**config.mk**
```make
export PLATFORM = asap7
export DESIGN_NAME = cpu_regfile_param
export DESIGN_NICKNAME = d
export VERILOG_FILES = /design/src/rtl/cpu_regs_pkg.sv /design/src/rtl/byte_pair_reg.sv /design/src/rtl/cpu_regfile_param.sv
export SDC_FILE = /design/constraint.sdc
export NUM_CORES = 1
export LEC_CHECK = 0
export BUFFER_PORTS_ARGS = -buffer_cell BUFx4_ASAP7_75t_R
export CAP_MARGIN = 20
export CORE_MARGIN = 2
export CORE_UTILIZATION = 32
export CORNER = BC
export DETAILED_ROUTE_END_ITERATION = 8
export PLACE_DENSITY = 0.55
export SLEW_MARGIN = 20
export SYNTH_ARGS = -nofsm -noshare
export SYNTH_HDL_FRONTEND = slang
export SYNTH_SLANG_ARGS = --single-unit
export TNS_END_PERCENT = 5
```
**constraint.sdc**
```tcl
# times in ps, capacitances in fF
create_clock -name clk -period 382 [get_ports clk]
set_input_delay 57.3 -clock clk [delete_from_list [all_inputs] [get_ports clk]]
set_output_delay 57.3 -clock clk [all_outputs]
set_load 1 [all_outputs]
```
**src/rtl/cpu_regs_pkg.sv**
```systemverilog
// Shared encodings for the CPU register file: store targets, PC/SP operations
// and status-register bit positions.
package cpu_regs_pkg;

  typedef enum logic [3:0] {
    ST_NONE = 4'd0,
    ST_GPR  = 4'd1,
    ST_PCH  = 4'd2,
    ST_PCL  = 4'd3,
    ST_P    = 4'd4,
    ST_ADL  = 4'd5,
    ST_ADH  = 4'd6,
    ST_BAL  = 4'd7,
    ST_BAH  = 4'd8,
    ST_IR   = 4'd9,
    ST_IMM  = 4'd10,
    ST_OFF  = 4'd11
  } st_sel_t;

  typedef enum logic [1:0] {
    PC_HOLD    = 2'd0,
    PC_INC     = 2'd1,
    PC_LOAD_AD = 2'd2,
    PC_REL     = 2'd3
  } pc_op_t;

  typedef enum logic [1:0] {
    SP_HOLD = 2'd0,
    SP_PUSH = 2'd1,
    SP_POP  = 2'd2,
    SP_LOAD = 2'd3
  } sp_op_t;

  localparam int N_BIT = 7;
  localparam int V_BIT = 6;
  localparam int U_BIT = 5;
  localparam int B_BIT = 4;
  localparam int D_BIT = 3;
  localparam int I_BIT = 2;
  localparam int Z_BIT = 1;
  localparam int C_BIT = 0;

  localparam logic [7:0] STATUS_RESET = 8'h24;

endpackage

```
**src/rtl/byte_pair_reg.sv**
```systemverilog
// Two-byte pointer register with per-byte loads, +1 with carry across the
// full width, and a high-byte clear that overrides everything else.
module byte_pair_reg #(
  parameter int DATA_W = 8
) (
  input  logic                  clk,
  input  logic                  rst,
  input  logic                  hold,
  input  logic                  wr_lo,
  input  logic                  wr_hi,
  input  logic                  inc,
  input  logic                  clr_hi,
  input  logic [DATA_W-1:0]     data_in,
  output logic [2*DATA_W-1:0]   q
);

  logic [2*DATA_W-1:0] bumped;
  logic [2*DATA_W-1:0] q_next;

  // Byte stores land on top of the incremented value; the clear is applied last.
  always_comb begin
    bumped = inc ? q + (2*DATA_W)'(1) : q;
    q_next = bumped;
    if (wr_lo) q_next[DATA_W-1:0] = data_in;
    if (wr_hi) q_next[2*DATA_W-1:DATA_W] = data_in;
    if (clr_hi) q_next[2*DATA_W-1:DATA_W] = '0;
  end

  always_ff @(posedge clk) begin
    if (!rst) q <= '0;
    else if (!hold) q <= q_next;
  end

endmodule

```
**src/rtl/cpu_regfile_param.sv**
```systemverilog
// Parametrised CPU register file: GPRs, IR/IMM/OFFSET, SP, PC, AD/BA pointers
// and the P status register, all updated at the clock edge under sequencer control.
module cpu_regfile_param
  import cpu_regs_pkg::*;
#(
  parameter int                  DATA_W     = 8,
  parameter int                  NUM_GPR    = 3,
  parameter logic [DATA_W-1:0]   SP_RESET   = 8'hFD,
  parameter logic [2*DATA_W-1:0] PC_RESET   = 16'hFFFC,
  parameter logic [DATA_W-1:0]   STACK_PAGE = 8'h01,
  localparam int ADDR_W = 2*DATA_W,
  localparam int IDX_W  = (NUM_GPR > 1) ? $clog2(NUM_GPR) : 1
) (
  input  logic                      clk,
  input  logic                      rst,
  input  logic                      stall,
  input  logic [3:0]                st_sel,
  input  logic [IDX_W-1:0]          st_idx,
  input  logic [DATA_W-1:0]         data_in,
  input  logic                      alu_we,
  input  logic [IDX_W-1:0]          alu_idx,
  input  logic [DATA_W-1:0]         alu_out,
  input  logic [1:0]                pc_op,
  input  logic [1:0]                sp_op,
  input  logic                      ad_inc,
  input  logic                      clr_adh,
  input  logic                      clr_bah,
  input  logic [7:0]                next_status,
  input  logic [7:0]                status_mask,
  output logic [NUM_GPR*DATA_W-1:0] gpr,
  output logic [DATA_W-1:0]         ir,
  output logic [DATA_W-1:0]         imm,
  output logic [DATA_W-1:0]         offset,
  output logic [DATA_W-1:0]         sp,
  output logic [ADDR_W-1:0]         pc,
  output logic [ADDR_W-1:0]         ad,
  output logic [ADDR_W-1:0]         ba,
  output logic [ADDR_W-1:0]         stack_addr,
  output logic [7:0]                status,
  output logic                      n,
  output logic                      v,
  output logic                      b,
  output logic                      d,
  output logic                      i,
  output logic                      z,
  output logic                      c,
  output logic                      page_cross
);

  logic [DATA_W-1:0] gpr_q    [NUM_GPR];
  logic [DATA_W-1:0] gpr_next [NUM_GPR];
  logic [ADDR_W-1:0] pc_full;
  logic [ADDR_W-1:0] pc_next;
  logic [DATA_W-1:0] pcl_half;
  logic [DATA_W-1:0] pch_half;
  logic [DATA_W-1:0] sp_next;
  logic [7:0]        status_next;
  logic              page_cross_next;

  // ALU writeback beats a bus store to the same GPR; out-of-range indices match nothing.
  always_comb begin
    for (int k = 0; k < NUM_GPR; k++) begin
      gpr_next[k] = gpr_q[k];
      if (alu_we && alu_idx == IDX_W'(k)) gpr_next[k] = alu_out;
      else if (st_sel == ST_GPR && st_idx == IDX_W'(k)) gpr_next[k] = data_in;
    end
  end

  // A byte store to PC keeps the other half's own result, computed without inter-byte carry.
  always_comb begin
    pc_full  = pc;
    pcl_half = pc[DATA_W-1:0];
    pch_half = pc[ADDR_W-1:DATA_W];
    case (pc_op)
      PC_INC: begin
        pc_full  = pc + ADDR_W'(1);
        pcl_half = pc[DATA_W-1:0] + DATA_W'(1);
      end
      PC_LOAD_AD: begin
        pc_full  = ad;
        pcl_half = ad[DATA_W-1:0];
        pch_half = ad[ADDR_W-1:DATA_W];
      end
      PC_REL: begin
        pc_full  = pc + {{DATA_W{offset[DATA_W-1]}}, offset};
        pcl_half = pc[DATA_W-1:0] + offset;
        pch_half = pc[ADDR_W-1:DATA_W] + {DATA_W{offset[DATA_W-1]}};
      end
      default: ;
    endcase
    pc_next = pc_full;
    if (st_sel == ST_PCH) pc_next = {data_in, pcl_half};
    else if (st_sel == ST_PCL) pc_next = {pch_half, data_in};
    page_cross_next = (pc_op == PC_REL) && (pc_next[ADDR_W-1:DATA_W] != pc[ADDR_W-1:DATA_W]);
  end

  always_comb begin
    sp_next = sp;
    case (sp_op)
      SP_PUSH: sp_next = sp - DATA_W'(1);
      SP_POP:  sp_next = sp + DATA_W'(1);
      SP_LOAD: sp_next = data_in;
      default: ;
    endcase
  end

  // Bus store to P never touches B; the mask still governs B when both happen.
  always_comb begin
    status_next = status;
    for (int k = 0; k < 8; k++) begin
      if (st_sel == ST_P && k != B_BIT && k != U_BIT) status_next[k] = data_in[k];
      else if (status_mask[k]) status_next[k] = next_status[k];
    end
    status_next[U_BIT] = 1'b1;
  end

  always_ff @(posedge clk) begin
    if (!rst) begin
      for (int k = 0; k < NUM_GPR; k++) gpr_q[k] <= '0;
      ir         <= '0;
      imm        <= '0;
      offset     <= '0;
      sp         <= SP_RESET;
      pc         <= PC_RESET;
      status     <= STATUS_RESET;
      page_cross <= 1'b0;
    end else if (stall) begin
      page_cross <= 1'b0;
    end else begin
      for (int k = 0; k < NUM_GPR; k++) gpr_q[k] <= gpr_next[k];
      if (st_sel == ST_IR)  ir     <= data_in;
      if (st_sel == ST_IMM) imm    <= data_in;
      if (st_sel == ST_OFF) offset <= data_in;
      sp         <= sp_next;
      pc         <= pc_next;
      status     <= status_next;
      page_cross <= page_cross_next;
    end
  end

  byte_pair_reg #(.DATA_W(DATA_W)) u_ad (
    .clk     (clk),
    .rst     (rst),
    .hold    (stall),
    .wr_lo   (st_sel == ST_ADL),
    .wr_hi   (st_sel == ST_ADH),
    .inc     (ad_inc),
    .clr_hi  (clr_adh),
    .data_in (data_in),
    .q       (ad)
  );

  byte_pair_reg #(.DATA_W(DATA_W)) u_ba (
    .clk     (clk),
    .rst     (rst),
    .hold    (stall),
    .wr_lo   (st_sel == ST_BAL),
    .wr_hi   (st_sel == ST_BAH),
    .inc     (1'b0),
    .clr_hi  (clr_bah),
    .data_in (data_in),
    .q       (ba)
  );

  for (genvar g = 0; g < NUM_GPR; g++) begin : g_gpr_flat
    assign gpr[g*DATA_W +: DATA_W] = gpr_q[g];
  end

  assign stack_addr = {STACK_PAGE, sp};

  assign n = status[N_BIT];
  assign v = status[V_BIT];
  assign b = status[B_BIT];
  assign d = status[D_BIT];
  assign i = status[I_BIT];
  assign z = status[Z_BIT];
  assign c = status[C_BIT];

endmodule

```
**asap7_excerpts/config.mk**
```make
# From asap7/config.mk (excerpt)
# A value set with ?= is a default, which the design's own settings replace.
export DONT_USE_CELLS          = *x1p*_ASAP7* *xp*_ASAP7*
export DONT_USE_CELLS          += SDF* ICG*
export IO_PLACER_H             ?= M4
export IO_PLACER_V             ?= M5
export PLACE_DENSITY ?= 0.60
export MIN_ROUTING_LAYER       ?= M2
export MIN_CLK_ROUTING_LAYER   ?= M4
export MAX_ROUTING_LAYER       ?= M7
```
**asap7_excerpts/tech.lef**
```lef
# From asap7/lef/asap7_tech_1x_201209.lef (excerpt)
LAYER M1
  TYPE ROUTING ;
  DIRECTION VERTICAL ;
  PITCH 0.036 ;
  WIDTH 0.018 ;
END M1
LAYER M2
  TYPE ROUTING ;
  DIRECTION HORIZONTAL ;
  WIDTH 0.018 ;
  PITCH 0.045 0.036 ;
END M2
LAYER M3
  TYPE ROUTING ;
  DIRECTION VERTICAL ;
  PITCH 0.036 ;
  WIDTH 0.018 ;
END M3
LAYER M4
  TYPE ROUTING ;
  DIRECTION HORIZONTAL ;
  PITCH 0.048 ;
  WIDTH 0.024 ;
END M4
LAYER M5
  TYPE ROUTING ;
  DIRECTION VERTICAL ;
  PITCH 0.048 ;
  WIDTH 0.024 ;
END M5
LAYER M6
  TYPE ROUTING ;
  DIRECTION HORIZONTAL ;
  PITCH 0.064 ;
  WIDTH 0.032 ;
END M6
LAYER M7
  TYPE ROUTING ;
  DIRECTION VERTICAL ;
  PITCH 0.064 ;
  WIDTH 0.032 ;
  TYPE ROUTING ;
  DIRECTION VERTICAL ;
END M7
# From asap7/lef/asap7sc7p5t_28_R_1x_220121a.lef (excerpt)
SITE asap7sc7p5t
  CLASS CORE ;
  SIZE 0.054 BY 0.270 ;
END asap7sc7p5t
```
**asap7_excerpts/setRC.tcl**
```tcl
# From asap7/setRC.tcl (excerpt)
# Resistance in kohm and capacitance in fF, per um of wire. Final timing uses extracted values instead.
set_layer_rc -layer M2 -resistance 4.62311E-02 -capacitance 1.84542E-01
set_layer_rc -layer M3 -resistance 3.63251E-02 -capacitance 1.53955E-01
set_layer_rc -layer M4 -resistance 2.03083E-02 -capacitance 1.89434E-01
set_layer_rc -layer M5 -resistance 1.93005E-02 -capacitance 1.71593E-01
set_layer_rc -layer M6 -resistance 1.18619E-02 -capacitance 1.76146E-01
set_layer_rc -layer M7 -resistance 1.25311E-02 -capacitance 1.47030E-01
set_wire_rc -signal -resistance 3.23151E-02 -capacitance 1.73323E-01
set_wire_rc -clock -resistance 5.13971E-02 -capacitance 1.44549E-01
```
**asap7_excerpts/cells.lib**
```liberty
/* Excerpt of the cell library that the flow read, with its values unchanged. Cells: for some kinds
   of gate, the type with the most instances after synthesis. Some cells of the worst setup path
   after synthesis are included. Delay tables are given for some arcs of that path, cut to the rows
   and columns near its slews and loads. Of an arc's conditions, only those that set its delay on
   the path are kept. All files have the units and conditions of the first. Other cells, attributes
   and tables are omitted. */
/* asap7/lib/NLDM/asap7sc7p5t_AO_RVT_FF_nldm_211120.lib.gz */
library (asap7sc7p5t_AO_RVT_FF_nldm_211120) {
  delay_model : table_lookup;
  capacitive_load_unit (1,ff);
  leakage_power_unit : "1pW";
  time_unit : "1ps";
  voltage_unit : "1V";
  nom_temperature : 0;
  nom_voltage : 0.77;
  operating_conditions (PVT_0P77V_0C) {
    process : 1;
    temperature : 0;
    voltage : 0.77;
  }
  cell (AO21x1_ASAP7_75t_R) {
    area : 0.08748;
    leakage_power () {
      value : 82.0151;
    }
    pin (Y) {
      direction : output;
      function : "(A1 * A2) + (B)";
    }
    pin (A1) {
      direction : input;
      capacitance : 0.620008;
    }
    pin (A2) {
      direction : input;
      capacitance : 0.634173;
    }
    pin (B) {
      direction : input;
      capacitance : 0.634463;
    }
  }
}
/* asap7/lib/NLDM/asap7sc7p5t_INVBUF_RVT_FF_nldm_220122.lib.gz */
library (asap7sc7p5t_INVBUF_RVT_FF_nldm_211120) {
  lu_table_template (delay_template_7x7_x1) {
    variable_1 : input_net_transition;
    variable_2 : total_output_net_capacitance;
  }
  cell (BUFx2_ASAP7_75t_R) {
    area : 0.0729;
    leakage_power () {
      value : 86.9786;
    }
    pin (Y) {
      direction : output;
      function : "A";
    }
    pin (A) {
      direction : input;
      capacitance : 0.577042;
    }
  }
  cell (INVx1_ASAP7_75t_R) {
    area : 0.04374;
    leakage_power () {
      value : 32.6162;
    }
    pin (Y) {
      direction : output;
      function : "!A";
      timing () {
        related_pin : "A";
        timing_sense : negative_unate;
        timing_type : combinational;
        cell_fall (delay_template_7x7_x1) {
          index_1 ("10, 20, 40, 80");
          index_2 ("0.72, 1.44, 2.88, 5.76, 11.52");
          values ( \
            "5.91043, 7.93671, 11.3697, 17.9746, 31.2557", \
            "7.4414, 10.1602, 14.3589, 21.2492, 34.4354", \
            "9.35102, 13.0167, 18.6943, 27.2499, 40.9069", \
            "11.6061, 16.525, 24.021, 35.6269, 53.035" \
          );
        }
      }
    }
    pin (A) {
      direction : input;
      capacitance : 0.683716;
    }
  }
}
/* asap7/lib/NLDM/asap7sc7p5t_SIMPLE_RVT_FF_nldm_211120.lib.gz */
library (asap7sc7p5t_SIMPLE_RVT_FF_nldm_250407) {
  lu_table_template (delay_template_7x7) {
    variable_1 : input_net_transition;
    variable_2 : total_output_net_capacitance;
  }
  cell (AND2x2_ASAP7_75t_R) {
    area : 0.08748;
    pin (Y) {
      direction : output;
      function : "(A * B)";
      timing () {
        related_pin : "A";
        timing_sense : positive_unate;
        timing_type : combinational;
        cell_rise (delay_template_7x7) {
          index_1 ("10, 20");
          index_2 ("1.44, 2.88, 5.76, 11.52");
          values ( \
            "15.6383, 18.1461, 22.4705, 30.3905", \
            "17.3846, 19.9057, 24.2429, 32.1739" \
          );
        }
      }
    }
    pin (A) {
      direction : input;
      capacitance : 0.565527;
    }
    pin (B) {
      direction : input;
      capacitance : 0.577011;
    }
  }
  cell (FAx1_ASAP7_75t_R) {
    area : 0.20412;
    pin (CON) {
      direction : output;
      function : "(!A * !B) + (!A * !CI) + (!B * !CI)";
      timing () {
        related_pin : "CI";
        timing_sense : negative_unate;
        timing_type : combinational;
        when : "(!A * B)";
        cell_rise (delay_template_7x7) {
          index_1 ("10, 20, 40, 80, 160");
          index_2 ("0.72, 1.44, 2.88, 5.76, 11.52");
          values ( \
            "14.9002, 18.8075, 26.4331, 41.4159, 71.1427", \
            "17.9819, 21.8717, 29.5052, 44.5427, 74.3594", \
            "23.0376, 27.7676, 35.8551, 50.8996, 80.7694", \
            "29.8491, 36.0523, 46.5197, 63.7903, 93.7402", \
            "39.5308, 47.439, 60.9668, 83.2717, 119.301" \
          );
        }
      }
    }
    pin (SN) {
      direction : output;
      function : "(A * B * !CI) + (A * !B * CI) + (!A * B * CI) + (!A * !B * !CI)";
    }
    pin (A) {
      direction : input;
      capacitance : 2.04328;
    }
    pin (B) {
      direction : input;
      capacitance : 2.24198;
    }
    pin (CI) {
      direction : input;
      capacitance : 1.65129;
    }
  }
  cell (OR3x1_ASAP7_75t_R) {
    area : 0.08748;
    pin (Y) {
      direction : output;
      function : "(A) + (B) + (C)";
      timing () {
        related_pin : "B";
        timing_sense : positive_unate;
        timing_type : combinational;
        cell_fall (delay_template_7x7) {
          index_1 ("5, 10");
          index_2 ("0.72, 1.44");
          values ( \
            "19.2169, 21.7814", \
            "20.2748, 22.8326" \
          );
        }
      }
    }
    pin (A) {
      direction : input;
      capacitance : 0.653695;
    }
    pin (B) {
      direction : input;
      capacitance : 0.613187;
    }
    pin (C) {
      direction : input;
      capacitance : 0.646268;
    }
  }
  cell (XNOR2x2_ASAP7_75t_R) {
    area : 0.16038;
    pin (Y) {
      direction : output;
      function : "(A * B) + (!A * !B)";
      timing () {
        related_pin : "B";
        timing_sense : negative_unate;
        timing_type : combinational;
        when : "!A";
        cell_fall (delay_template_7x7) {
          index_1 ("5, 10");
          index_2 ("1.44, 2.88");
          values ( \
            "24.56, 27.1547", \
            "25.7601, 28.3497" \
          );
        }
      }
    }
    pin (A) {
      direction : input;
      capacitance : 1.08224;
    }
    pin (B) {
      direction : input;
      capacitance : 1.01434;
    }
  }
}
/* asap7/lib/NLDM/asap7sc7p5t_SEQ_RVT_FF_nldm_220123.lib */
library (asap7sc7p5t_SEQ_RVT_FF_nldm_220123) {
  cell (DFFHQNx1_ASAP7_75t_R) {
    area : 0.2916;
    leakage_power () {
      value : 150.698;
    }
    pin (QN) {
      direction : output;
      function : "IQN";
    }
    pin (CLK) {
      direction : input;
      capacitance : 0.52201;
    }
    pin (D) {
      direction : input;
      capacitance : 0.62135;
    }
    ff (IQN,IQNN) {
      clocked_on : "CLK";
      next_state : "!D";
    }
  }
}
```
== Use of the excerpt's cells after synthesis ==
Cells by type
  AO21x1: number 154, area of all instances 13.472 um^2
  INVx1: number 152, area of all instances 6.648 um^2
  DFFHQNx1: number 112, area of all instances 32.659 um^2
  BUFx2: number 106, area of all instances 7.727 um^2
  AND2x2: number 77, area of all instances 6.736 um^2
  OR3x1: number 37, area of all instances 3.237 um^2
  XNOR2x2: number 32, area of all instances 5.132 um^2
  FAx1: number 5, area of all instances 1.021 um^2
  types not in the excerpt (35): number 492, area of all instances 53.217 um^2
  all cells: number 1167, area of all instances 129.849 um^2

== Slew, load and delay along the worst setup path after synthesis ==
Ideal clock, no wire load.
Launch
  path type: input-to-reg
  arrival at the input port: 57.3 ps
Arc by arc
  BUFx2: arc A->Y, transitions rise->rise, input transition 0.0 ps, output load 5.56 fF, cell delay 17.4 ps, arrival at the output 74.7 ps
  AND2x2: arc A->Y, transitions rise->rise, input transition 19.4 ps, output load 3.22 fF, cell delay 20.3 ps, arrival at the output 95.0 ps
  INVx1: arc A->Y, transitions rise->fall, input transition 13.8 ps, output load 9.01 fF, cell delay 26.7 ps, arrival at the output 121.7 ps
  FAx1: arc CI->CON, transitions fall->rise, input transition 45.6 ps, output load 0.68 fF, cell delay 23.7 ps, arrival at the output 145.4 ps
  INVx1: arc A->Y, transitions rise->fall, input transition 33.5 ps, output load 1.65 fF, cell delay 12.8 ps, arrival at the output 158.3 ps
  FAx1: arc CI->CON, transitions fall->rise, input transition 15.8 ps, output load 0.68 fF, cell delay 16.5 ps, arrival at the output 174.8 ps
  INVx1: arc A->Y, transitions rise->fall, input transition 31.8 ps, output load 1.65 fF, cell delay 12.6 ps, arrival at the output 187.4 ps
  FAx1: arc CI->CON, transitions fall->rise, input transition 15.4 ps, output load 2.47 fF, cell delay 25.9 ps, arrival at the output 213.3 ps
  INVx1: arc A->Y, transitions rise->fall, input transition 48.8 ps, output load 2.26 fF, cell delay 17.3 ps, arrival at the output 230.5 ps
  FAx1: arc CI->CON, transitions fall->rise, input transition 21.6 ps, output load 3.25 fF, cell delay 31.9 ps, arrival at the output 262.5 ps
  OA21x2: arc A2->Y, transitions rise->rise, input transition 56.7 ps, output load 0.65 fF, cell delay 23.7 ps, arrival at the output 286.2 ps
  OA21x2: arc A2->Y, transitions rise->rise, input transition 7.7 ps, output load 1.01 fF, cell delay 15.2 ps, arrival at the output 301.4 ps
  XNOR2x2: arc B->Y, transitions rise->fall, input transition 8.1 ps, output load 1.67 fF, cell delay 25.7 ps, arrival at the output 327.1 ps
  OR2x2: arc B->Y, transitions fall->fall, input transition 9.2 ps, output load 0.43 fF, cell delay 15.8 ps, arrival at the output 342.8 ps
  OA211x2: arc B->Y, transitions fall->fall, input transition 5.5 ps, output load 0.61 fF, cell delay 24.1 ps, arrival at the output 366.9 ps
  OR3x1: arc B->Y, transitions fall->fall, input transition 9.2 ps, output load 0.63 fF, cell delay 19.8 ps, arrival at the output 386.7 ps
  AO21x1: arc A2->Y, transitions fall->fall, input transition 8.2 ps, output load 0.62 fF, cell delay 14.1 ps, arrival at the output 400.8 ps
At the end point
  data arrival time: 400.8 ps
  required time: 374.2 ps
  slack: -26.6 ps

==> impl_metrics.tcl <==
set metrics [dict create \
    outcome "complete, no violations" \
    rows 74 \
    preCtsSetupSlack_ps 5.29 \
    p_clk_frac 0.290 \
    gp_congestion 0.569 \
    dieHeight_um 24.1 \
    clock_latency_ps 54 \
    io_buffer_count 175 \
    cts_setup_buffers 0 \
    vias 11200 \
    cp_slowest_cell "DFFHQNx1" \
    p_seq_frac 0.403 \
    comb_power_share 0.307 \
    synth_area_per_cell_sq_um 0.111 \
    ff2ff_path_depth 15 \
    reg2reg_to "sp[7]" \
    p_sw_uw 363 \
    reg2reg_from "sp[0]" \
    totalWireLength_mm 4.10 \
    yosys_warnings 1 \
    wl_m2_mm 1.67 \
    path_class "flip-flop to flip-flop" \
    placed_cell_area_sq_um 147 \
    setup_viol 0 \
    first_global_vias 9732 \
    place_inst 1418 \
    min_from "next_status[4]" \
    period_needed_ps 329 \
    ios 187 \
    antenna_cells 0 \
    p_leak_nw 105 \
    critPathCaptureType "flip-flop" \
    grt.overflow.total 0 \
    synth_seq_cells 112 \
    drive_gt1_frac 0.394 \
    route.m3.wl_mm 1.86 \
    dpl.hpwl_mm 2.97 \
    ys_types 43 \
    cts_tree "built" \
    cap_viol_max_count 0 \
    whs_ps 28.4 \
    fin_crit_sh 0.860 \
    synthFlopType "DFFHQNx1" \
    setup_slack_ps 53.4 \
    drc 0 \
    cp.arrival_ps 381 \
    topRoutingLayerUsed "M5" \
    fmax_ghz 3.04 \
    grt_max_degree 66 \
    wl_per_cell_um 2.86 \
    path_clk_slew_ps 24 \
    synth_top_cell_by_area "DFFHQNx1" \
    fin_skew_ps 4.22 \
    crit_path_cell_trace "INVx1 -> FAx1 -> INVx1 -> FAx1 -> INVx1 -> FAx1 -> INVx1 -> FAx1 -> OA21x2 -> OA21x2 -> XNOR2x2 -> OR2x2 -> OA211x2 -> OR3x1 -> AO21x1" \
    min_delay_path_depth 2 \
    dr_wl_m4_um 391 \
    grt_pass1_wl_mm 5.97 \
    postCtsResizedCells 0 \
    ys_async_sr_fraction 0 \
    critical_path.top_delay_family "adder cells" \
    worst_slew_pin_slew_ps 124 \
    powerDensity_mw_per_mm2 7980 \
    fin_area_sq_um 150 \
    die_x_um 24.1 \
    final_max_slew_viol_count 0 \
    cts_sinks 112 \
    yosys-top-cells-area "DFFHQNx1 (25%), AO21x1 (10%), OA211x2 (7.5%)" \
    dieArea_sq_um 583 \
    hold_path_end "status[4]" \
    cts_hold_buf 0 \
    relSlewSlack 0.613 \
    syn_to_final_growth_pct 15.5 \
    sw_frac_of_total 0.303 \
    max-clock-path-buffers 2 \
    slowest_delay_ps 45 \
    power.internal_uw 833 \
    yosysSeqAreaShare 0.252 \
    vdd_drop_max_v 0.00322 \
    synth_top_area_frac 0.252 \
    hold_class "primary input to flip-flop" \
    instances_no_fill 1434 \
    postRouteAntennaNets 0 \
    worstPathRequired_ps 435 \
    start_kind "flip-flop" \
    htree_num_levels 3 \
    cts_root_buf "BUFx4" \
    drtPass1Iterations 4 \
    nets 1337 \
    core_area_sq_um 401 \
    fin_util 0.374 \
    vias_per_cell 7.80 \
    grt_use_total 0.0814 \
    rsz0062_at_grt "no" \
    start_util 0.324 \
    syn-instance-count 1167 \
    path_buf_inv 4 \
    worstPathMaxFanout 3 \
    cts_inserted_buffers 9 \
    reg2reg_slack_ps 53 \
    drtIter0Drc 295 \
    finalHoldViolations 0 \
    synth_area_sq_um 130 \
]
## cells in the final DEF (no fill, tap or decap), drive strengths merged, types with 4 or more instances in the layout
cell    count
XNOR2      32
AO221      18
AO21      154
AND5        4
AOI211      4
AOI21      12
OAI21      16
NOR3        4
OR4        16
OA31        4
BUF       228
FA          5
AND4       14
AND2       78
OR3        37
XOR2        5
AO22       17
OA211      83
OR2        21
DFFHQN    112
AO211       7
AND3       65
TIELO       7
NAND2      79
OR5        11
OA21       35
INV       156
NOR2       40
AO32        9
## power by group through the flow
stage	Combinational (mW)	Sequential [mW]	Clock, mW
6_report	0.367	0.482	0.347
3_3_place_gp	0.367	0.499	0
3_5_place_dp	0.367	0.499	0
2_1_floorplan	0.292	0.489	0
4_1_cts	0.369	0.482	0.352
5_1_grt	0.384	0.483	0.364
## registers in the layout, indices dropped and copies added (netlist names)
register,count
sp,8
pc,16
u_ba.q,16
offset,8
gpr_q,24
page_cross,1
status,7
u_ad.q,16
imm,8
ir,8
## worst max path at each step
stage	start	endpoint	slack [ps]	cells after the start
2_1_floorplan	pc_op[1]	page_cross	-0.6	16
5_1_grt	sp[0]	sp[7]	42	15
6_report	sp[0]	sp[7]	53	15
3_5_place_dp	sp_op[0]	sp[7]	5	18
4_1_cts	sp[0]	sp[7]	53	15
3_3_place_gp	sp_op[0]	sp[7]	7	18
## layer usage
layer / vias up / track usage
M4: 148 / 0.0267
M1: 4196 / -
M2: 6156 / 0.191
M7: - / 0
M6: 0 / 0
M5: 0 / 0.0225
M3: 686 / 0.157
## kinds of logic (layout without fill, tap and decap cells)
kind of cell | Yosys count | count (layout) | synth area share
fa+ha+maj | 8 | 8 | 0.0109
simple gates | 369 | 369 | 0.260
buf+inv | 273 | 385 | 0.122
other cells | 2 | 9 | 0.000674
compound gates | 366 | 366 | 0.310
xor+xnor | 37 | 37 | 0.0457
flops | 112 | 112 | 0.252
## synth_stat cells, drive strengths merged (5+ instances only)
cell type,number
XOR2,5
OA211,83
INV,155
OA21,35
BUF,118
NAND2,79
AO32,9
AO21,154
OR2,21
AND4,14
AO221,18
OAI21,16
NOR2,40
AND2,78
AO22,17
AOI21,12
FA,5
OR5,11
OR3,37
DFFHQN,112
OR4,16
XNOR2,32
AND3,65
AO211,7
## metrics by stage
stage / TNS [ps] / power [mW]
2_1_floorplan: -0.641 / 0.781
3_3_place_gp: 0 / 0.866
3_5_place_dp: 0 / 0.867
4_1_cts: 0 / 1.20
5_1_grt: 0 / 1.23
6_report: 0 / 1.20
## layout make-up
| cell class | count | area [sq um] |
|---|---|---|
| Multi-Input combinational cell | 780 | 81.4 |
| Inverter | 155 | 6.87 |
| Clock inverter | 2 | 0.423 |
| Fill cell | 2079 | 251 |
| Timing Repair Buffer | 214 | 21.4 |
| Clock buffer | 14 | 2.46 |
| Tie cell | 9 | 0.394 |
| Sequential cell | 112 | 32.7 |
| Tap cell | 148 | 4.32 |
## worst register-to-register path, delay by kind of cell (launching register included)
family,cells,stage delay [ps]
and+or+nand+nor,2,36
DFF,1,45
buffers and inverters,4,60
AOI/OAI and AO/OA,4,78
adders and majority gates,4,86
xor gates and xnor gates,1,25
No activity file was read; power rests on OpenSTA's default activity.
